$ cat config.mk
export PLATFORM = asap7
export DESIGN_NAME = apb_timer
export DESIGN_NICKNAME = d
export VERILOG_FILES = /design/src/rtl/apb_timer_pkg.sv /design/src/rtl/apb_timer_prescaler.sv /design/src/rtl/apb_timer.sv
export SDC_FILE = /design/constraint.sdc
export NUM_CORES = 1
export LEC_CHECK = 0
export ABC_AREA = 1
export BUFFER_PORTS_ARGS = -buffer_cell BUFx2_ASAP7_75t_R
export CORE_ASPECT_RATIO = 1.5
export CORE_MARGIN = 1.2
export CORE_UTILIZATION = 45
export CORNER = BC
export DETAILED_ROUTE_END_ITERATION = 8
export PLACE_DENSITY = 0.74
export SETUP_SLACK_MARGIN = 15.0
export SLEW_MARGIN = 30
export SYNTH_ARGS = -nofsm -noshare
export SYNTH_HDL_FRONTEND = slang
export SYNTH_SLANG_ARGS = --single-unit
$ cat constraint.sdc
# times in ps, capacitances in fF
create_clock -name PCLK -period 295 [get_ports PCLK]
set_input_delay 44.25 -clock PCLK [delete_from_list [all_inputs] [get_ports PCLK]]
set_output_delay 44.25 -clock PCLK [all_outputs]
set_load 10 [all_outputs]
$ cat src/rtl/apb_timer_pkg.sv
// Shared constants for the APB timer: register word offsets, CTRL bit
// positions and the encoding of the VALUE read wait-state machine.
package apb_timer_pkg;

   localparam logic [5:0] ADDR_CTRL    = 6'd0;
   localparam logic [5:0] ADDR_LOAD    = 6'd1;
   localparam logic [5:0] ADDR_VALUE   = 6'd2;
   localparam logic [5:0] ADDR_INTSTAT = 6'd3;

   localparam int CTRL_EN      = 0;
   localparam int CTRL_IE      = 1;
   localparam int CTRL_ONESHOT = 2;
   localparam int CTRL_PRE_LSB = 8;

   typedef enum logic {
      ST_IDLE = 1'b0,
      ST_WAIT = 1'b1
   } rd_state_t;

endpackage

$ cat src/rtl/apb_timer_prescaler.sv
// Prescale counter: counts 0..i_prescale while enabled and emits a one-cycle
// tick on the wrap cycle, so the tick period is i_prescale+1 clocks.
module apb_timer_prescaler #(
   parameter int PRE_W = 8
) (
   input  logic             PCLK,
   input  logic             PRESETn,
   input  logic             i_en,
   input  logic             i_clr,
   input  logic [PRE_W-1:0] i_prescale,
   output logic             o_tick
);

   logic [PRE_W-1:0] r_cnt;
   logic             w_wrap;

   // >= rather than == so a prescale lowered below the current count wraps at once.
   assign w_wrap = (r_cnt >= i_prescale);
   assign o_tick = i_en & w_wrap;

   // NOTE: state registers use non-blocking assignments so every flop samples
   // pre-edge values regardless of block ordering.
   always_ff @(posedge PCLK) begin
      if (!PRESETn || i_clr || !i_en) begin
         r_cnt <= '0;
      end else if (w_wrap) begin
         r_cnt <= '0;
      end else begin
         r_cnt <= r_cnt + PRE_W'(1);
      end
   end

endmodule

$ cat src/rtl/apb_timer.sv
// APB responder wrapping a 32-bit down-counting timer with prescaler,
// periodic/one-shot modes and a level interrupt.
module apb_timer
   import apb_timer_pkg::*;
#(
   parameter int CNT_W = 32,
   parameter int PRE_W = 8
) (
   input  logic        PCLK,
   input  logic        PRESETn,
   input  logic        PSEL,
   input  logic [5:0]  PADDR,
   input  logic        PENABLE,
   input  logic        PWRITE,
   input  logic [31:0] PWDATA,
   output logic [31:0] PRDATA,
   output logic        PREADY,
   output logic        PSLVERR,
   output logic        TIMERINT
);

   logic             r_en;
   logic             r_ie;
   logic             r_oneshot;
   logic [PRE_W-1:0] r_prescale;
   logic [CNT_W-1:0] r_load;
   logic [CNT_W-1:0] r_value;
   logic [CNT_W-1:0] r_hold;
   logic             r_flag;
   rd_state_t        r_state;

   logic w_access;
   logic w_value_rd;
   logic w_wr;
   logic w_bad_addr;
   logic w_ctrl_wr;
   logic w_load_wr;
   logic w_int_wr;
   logic w_tick_raw;
   logic w_tick;

   assign w_access   = PSEL & PENABLE;
   assign w_value_rd = w_access & ~PWRITE & (PADDR == ADDR_VALUE);
   assign w_bad_addr = (PADDR > ADDR_INTSTAT);

   assign PREADY  = ~((r_state == ST_IDLE) & w_value_rd);
   assign PSLVERR = w_access & PREADY & w_bad_addr;

   assign w_wr      = w_access & PWRITE & PREADY;
   assign w_ctrl_wr = w_wr & (PADDR == ADDR_CTRL);
   assign w_load_wr = w_wr & (PADDR == ADDR_LOAD);
   assign w_int_wr  = w_wr & (PADDR == ADDR_INTSTAT);

   apb_timer_prescaler #(
      .PRE_W(PRE_W)
   ) u_prescaler (
      .PCLK      (PCLK),
      .PRESETn   (PRESETn),
      .i_en      (r_en),
      .i_clr     (w_load_wr),
      .i_prescale(r_prescale),
      .o_tick    (w_tick_raw)
   );

   // A LOAD write restarts the count, so a tick landing on the same edge is dropped.
   assign w_tick = w_tick_raw & ~w_load_wr;

   // VALUE is captured on the wait cycle so the completing beat sees a stable word.
   always_ff @(posedge PCLK) begin
      if (!PRESETn) begin
         r_state <= ST_IDLE;
         r_hold  <= '0;
      end else begin
         case (r_state)
            ST_IDLE: begin
               if (w_value_rd) begin
                  r_state <= ST_WAIT;
                  r_hold  <= r_value;
               end
            end
            ST_WAIT: r_state <= ST_IDLE;
            default: r_state <= ST_IDLE;
         endcase
      end
   end

   always_ff @(posedge PCLK) begin
      if (!PRESETn) begin
         r_en       <= 1'b0;
         r_ie       <= 1'b0;
         r_oneshot  <= 1'b0;
         r_prescale <= '0;
         r_load     <= '0;
         r_value    <= '0;
         r_flag     <= 1'b0;
      end else begin
         if (w_ctrl_wr) begin
            r_en       <= PWDATA[CTRL_EN];
            r_ie       <= PWDATA[CTRL_IE];
            r_oneshot  <= PWDATA[CTRL_ONESHOT];
            r_prescale <= PWDATA[CTRL_PRE_LSB +: PRE_W];
         end
         if (w_int_wr && PWDATA[0]) begin
            r_flag <= 1'b0;
         end
         // Tick effects come after the bus writes: a zero-tick beats an INTSTAT
         // clear, and a one-shot expiry beats a simultaneous CTRL write of EN.
         if (w_load_wr) begin
            r_load  <= PWDATA[CNT_W-1:0];
            r_value <= PWDATA[CNT_W-1:0];
         end else if (w_tick) begin
            if (r_value != '0) begin
               r_value <= r_value - CNT_W'(1);
            end else begin
               r_flag <= 1'b1;
               if (r_oneshot) begin
                  r_en <= 1'b0;
               end else begin
                  r_value <= r_load;
               end
            end
         end
      end
   end

   assign TIMERINT = r_flag & r_ie;

   // NOTE: PRDATA gets a default before the case so no path leaves it unassigned
   // and no latch is inferred.
   always_comb begin
      PRDATA = '0;
      if (PSEL && !PWRITE) begin
         case (PADDR)
            ADDR_CTRL: begin
               PRDATA[CTRL_EN]                   = r_en;
               PRDATA[CTRL_IE]                   = r_ie;
               PRDATA[CTRL_ONESHOT]              = r_oneshot;
               PRDATA[CTRL_PRE_LSB +: PRE_W]     = r_prescale;
            end
            ADDR_LOAD:    PRDATA = 32'(r_load);
            ADDR_VALUE:   PRDATA = (r_state == ST_WAIT) ? 32'(r_hold) : 32'(r_value);
            ADDR_INTSTAT: PRDATA[0] = r_flag;
            default:      PRDATA = '0;
         endcase
      end
   end

endmodule

# Word level (Yosys, flattened, before mapping)
# Index checks and enable logic that the tools add are counted.
[totals]
in_bits = 43
wordCells = 71
reg_bits = 117
[classes]
eq_ne = 4
addsub = 2
reduce_logical = 13
bitwise = 18
magnitude_cmp = 2
n_mux = 22
[ops]
columns = ["cell", "n"]
rows = [
  ["$mux 32", 6],
  ["$pmux 16 s2", 1],
  ["$reduce_bool 32->1", 1],
  ["$sub 32x1->32 const B", 1],
  ["$pmux 8 s3", 1],
  ["$and 1x1->1", 14],
  ["$eq 6x2->1 const B", 2],
  ["$mux 1", 10],
  ["$pmux 5 s2", 1],
  ["$add 8x1->8 const B", 1],
  ["$ge 8x8->1", 1],
  ["$eq 6x1->1 const B", 1],
  ["$gt 6x2->1 const B", 1],
  ["$logic_not 6->1", 1],
  ["$pmux 2 s3", 1],
  ["$not 1->1", 4],
  ["$pmux 1 s4", 1],
  ["$reduce_and 2->1", 2],
  ["$logic_not 1->1", 3],
  ["$ne 3x1->1 const B", 1],
  ["$logic_and 1x1->1", 2],
  ["$logic_or 1x1->1", 2],
  ["$pmux 1 s2", 1],
  ["$reduce_bool 2->1", 1],
  ["$reduce_or 2->1", 1],
]

# Logic depth before layout (Yosys ltp)
[depth]
ltp_word = 12
depth_mapped = 12
mapped_depth_nobuf = 10

# Hierarchy
# A second synthesis with hierarchy kept.
[hier_totals]
cells_unflattened = 1018
hier_area_um2 = 122.224
[modules_own_cells]
columns = ["module", "area_each_um2", "n_inst", "cells_per_inst", "seq_area_each_um2"]
rows = [
  ["apb_timer", 113.914, 1, 951, 31.784],
  ["apb_timer_prescaler", 8.311, 1, 67, 2.333],
]

# Worst setup path before layout
# Ideal clock, no wire load.
[synth_path]
path_type = "input to output"
start = "in PADDR[2]"
end = "out PRDATA[9]"
setup_slack_ps = 40.8
path_buffers = 1
arrival_time_ps = 210.0
cell_stages = 7
path_cell_list = "OR4x1 NOR2x1 AND2x2 BUFx2 OA211x2 AOI21x1 AOI21x1"
[synth_between]
elab_chain_cells = 3
[synth_lines]
columns = ["element", "line_no", "text"]
rows = [
  ["start, declared", "apb_timer.sv:12", "input logic [5:0] PADDR,"],
  ["$eq 6x2->1, or another cell as far along", "apb_timer.sv:133", "case (PADDR)"],
  ["$pmux 8 s3 *", "apb_timer.sv:133", ""],
  ["$mux 32 *", "apb_timer.sv:132", "if (PSEL && !PWRITE) begin"],
  ["end, declared", "apb_timer.sv:16", "output logic [31:0] PRDATA,"],
]
# Mark *: on every way between the ends. The rest lies on a longest branch, timed or not.

# Worst setup path in the final report
[layout_path]
start = "reg r_state"
end = "out PRDATA[7]"
[layout_between]
elab_chain_cells = 3
[layout_lines]
columns = ["element", "line_no", "text"]
rows = [
  ["start, declared", "apb_timer.sv:30", "rd_state_t r_state;"],
  ["start signal, assigned", "apb_timer.sv:71", "r_state <= ST_IDLE;"],
  ["start signal, assigned", "apb_timer.sv:77", "r_state <= ST_WAIT;"],
  ["start signal, assigned", "apb_timer.sv:81", "ST_WAIT: r_state <= ST_IDLE;"],
  ["$mux 32", "apb_timer.sv:141", "ADDR_VALUE: PRDATA = (r_state == ST_WAIT) ? 32'(r_hold) : 32'(r_value);"],
  ["$pmux 5 s2", "apb_timer.sv:133", ""],
  ["$mux 32", "apb_timer.sv:132", ""],
]
# No other way between the ends.

==> out/metrics.yaml <==
status: "finished, final reports clean"
worst_pin_slew_ps: 118
cp_data_arrival_time_ps: 236
grt_pass1_wl_um: 3960
grt_start_max_net_pins: 56
synth-async-reset-ratio: 0
initial_utilization: 0.458
synth_seq_area_share: 0.295
vias: 8281
min_period_over_period: 0.949
hold_end: "r_load[5]$_SDFFE_PN0P_"
detail_route.wirelength_um: 2500
placed_cells_incl_taps: 1176
vdd.ir_drop.worst_uv: 4340
post-cts-setup-buffers: 0
path_clk_slew_ps: 11
gr-usage-all-layers: 0.0917
worstHoldStart: "PWDATA[5]"
diodes: 0
yosys.cell_types.count: 32
ff2ff_setup_slack_ps: 24
ys_seq_elements: 117
clk_root_buffer_cell: "BUFx4_ASAP7_75t_R"
die_w_um: 15.5
critPathSlowestCell: "DFFHQNx1_ASAP7_75t_R"
worstPathRequired_ps: 251
maxSlewHeadroom: 0.633
drt-pass1-iter-count: 4
layout.cell_area.non_filler_um2: 131
grt_pass1_vias: 7742
nNetsFinal: 1104
pwr_per_cell_area_mw_per_mm2: 11900
r2r-end: "r_value[14]$_SDFFE_PN0P_"
synth_fp_nets: 1029
crit_path_cell_trace: "BUFx8, NOR2x1, OA21x2, OA21x2, BUFx2"
postPlaceCellArea_um2: 124
drc_errors: 0
finalSetupViolCount: 0
post_synthesis_instance_total: 986
end_kind: "output port"
crit_path_max_incr_delay_ps: 40
grt_setup_unrepaired: "true"
core_region_area_um2: 253
achievable-frequency_mhz: 3570
die_footprint_um2: 342
detailedPlacementHpwl_um: 1880
timing.critical_path.mode_cell: "OA21x2_ASAP7_75t_R"
core.rowCount: 72
postLayoutCoreUtil: 0.518
top_level_ports: 78
worst_setup_path_start_kind: "flip-flop"
post_synth_instance_area_um2: 116
postRouteAntennaNets: 0
grt_overflow: 0
numCtsBuffers: 17
worstPathMaxFanout: 27
slew_viol_final: 0
clk_path_buf_depth: 2
final_layout_size_suffix_gt1_frac: 0.320
fp.dieH_um: 22.0
reg2regPathDepth: 10
synthFlopType: "DFFHQNx1_ASAP7_75t_R"
final_cells: 1217
avgSynthCellArea_um2: 0.117
critical-path-top-delay-family: "buffers and inverters"
hold_violations: 0
rd_place_congestion: 0.563
finalPower_mw: 1.56
finClkSkew_ps: 3.50
setup_tns_ps: 0
clock-sinks: 117
wire_per_inst_um: 2.06
worstReg2RegStart: "r_value[12]$_SDFFE_PN0P_"
placement.io_buffers: 77
synth_warnings: 1
clock_latency_ps: 62
syn2layout_area_growth_pct: 13.3
ctsHtreeMaxLevel: 4
maxCapViolCount: 0
worst_hold_path_class: "primary input to flip-flop"
holdPathStages: 3
cts_tree: "built"
period_needed_ps: 280
critical_path_buf_inv_count: 2
vias_per_cell: 6.80
worst-setup-path-type: "flip-flop to output port"
drt_first_iter_violations: 99
cellLeakagePower_nw: 90.7
logic make-up after synthesis:
| group | share of synthesized area |
|---|---|
| buf+inv | 0.0889 |
| flops | 0.295 |
| simple gates | 0.282 |
| compound gates | 0.290 |
| xor+xnor | 0.0416 |
| fa+ha+maj | 0.00227 |
area by class of cell:
class | count | area, um^2
Fill cell | 1361 | 122
Clock buffer | 29 | 5.96
Timing Repair Buffer | 123 | 10.3
Sequential cell | 117 | 34.1
Multi-Input combinational cell | 689 | 71.4
Clock inverter | 2 | 0.146
Tap cell | 144 | 4.20
Inverter | 113 | 4.99
tightest hold or removal path, cell delays in order:
cell	delay, ps
BUFx2_ASAP7_75t_R	11
NAND2x1_ASAP7_75t_R	11
AOI21x1_ASAP7_75t_R	7
where the power goes:
group          switching (mW)  total [mW]  internal [mW]
Combinational          0.0787       0.136         0.0571
Sequential            0.00146       0.603          0.602
Clock                   0.263       0.823          0.560
Total                   0.343        1.56           1.22
stage by stage:
| stage | hold slack [ps] | setup slack, ps |
|---|---|---|
| after floorplan | 35.5 | 40.8 |
| after global placement | 36.1 | 25.8 |
| after detailed placement | 36.6 | 23.6 |
| after CTS | 0.407 | 18.0 |
| after global routing | 0.347 | 14.2 |
| final | 2.34 | 14.9 |
cell usage in the layout, fill, tap and decap left out, types with 2 or more instances in the layout:
master / instances
AND2x2_ASAP7_75t_R: 61
AND3x1_ASAP7_75t_R: 15
AO21x1_ASAP7_75t_R: 56
AO32x1_ASAP7_75t_R: 6
AOI21x1_ASAP7_75t_R: 113
AOI22x1_ASAP7_75t_R: 2
BUFx10_ASAP7_75t_R: 17
BUFx12_ASAP7_75t_R: 2
BUFx2_ASAP7_75t_R: 84
BUFx24_ASAP7_75t_R: 4
BUFx3_ASAP7_75t_R: 32
BUFx4f_ASAP7_75t_R: 7
BUFx6f_ASAP7_75t_R: 4
DFFHQNx1_ASAP7_75t_R: 117
INVx1_ASAP7_75t_R: 110
INVx2_ASAP7_75t_R: 3
INVx3_ASAP7_75t_R: 2
MAJx2_ASAP7_75t_R: 2
NAND2x1_ASAP7_75t_R: 110
NAND2x2_ASAP7_75t_R: 7
NAND3x1_ASAP7_75t_R: 8
NOR2x1_ASAP7_75t_R: 126
NOR2x2_ASAP7_75t_R: 2
NOR3x1_ASAP7_75t_R: 13
OA211x2_ASAP7_75t_R: 16
OA21x2_ASAP7_75t_R: 65
OAI21x1_ASAP7_75t_R: 49
OAI22x1_ASAP7_75t_R: 2
OR2x2_ASAP7_75t_R: 2
XNOR2x2_ASAP7_75t_R: 2
XOR2x2_ASAP7_75t_R: 28
synthesized netlist by cell type, types with 8 or more instances:
| library cell | number | area, um^2 |
|---|---|---|
| AO21x1_ASAP7_75t_R | 56 | 4.90 |
| AND3x1_ASAP7_75t_R | 15 | 1.31 |
| AND2x2_ASAP7_75t_R | 61 | 5.34 |
| NAND3x1_ASAP7_75t_R | 8 | 1.28 |
| NOR2x1_ASAP7_75t_R | 126 | 11.0 |
| OA211x2_ASAP7_75t_R | 16 | 1.87 |
| XOR2x2_ASAP7_75t_R | 28 | 4.49 |
| AOI21x1_ASAP7_75t_R | 113 | 13.2 |
| OAI21x1_ASAP7_75t_R | 49 | 5.72 |
| NAND2x1_ASAP7_75t_R | 111 | 9.71 |
| OA21x2_ASAP7_75t_R | 65 | 6.63 |
| DFFHQNx1_ASAP7_75t_R | 117 | 34.1 |
| INVx1_ASAP7_75t_R | 111 | 4.86 |
| BUFx2_ASAP7_75t_R | 55 | 4.01 |
| NOR3x1_ASAP7_75t_R | 13 | 2.08 |
worst max-delay path by stage:
stage | endpoint | start | cells after the start | slack [ps]
after detailed placement | PRDATA[9] | PADDR[2] | 9 | 24
final | PRDATA[7] | r_state$_SDFF_PP0_ | 5 | 15
after global routing | PREADY | r_state$_SDFF_PP0_ | 5 | 14
after global placement | PRDATA[9] | PADDR[2] | 9 | 26
after CTS | PREADY | r_state$_SDFF_PP0_ | 5 | 18
after floorplan | PRDATA[9] | PADDR[2] | 7 | 41
layer usage:
layer	wire [um]	vias up	global-route usage
M1	-	3324	-
M3	1380	367	0.212
M7	0	-	0
M2	862	4529	0.185
M6	0	0	0
M5	65	0	0.0240
M4	193	61	0.0191
what timing repair did:
action / 4_1_cts / 5_1_grt
cloned: 0 / 0
endpoints found under the setup margin: 2 / 6
hold buffers: 10 / 0
gates resized for setup: 2 / 4
endpoints found under the hold margin: 10 / 0
sequential cells by signal, summed over array words and instances, names as in the netlist:
signal             count
r_load                32
r_hold                32
r_oneshot              1
r_prescale             8
r_flag                 1
r_en                   1
r_value               32
r_state                1
u_prescaler.r_cnt      8
r_ie                   1
Power figures use the tool's default switching activity.
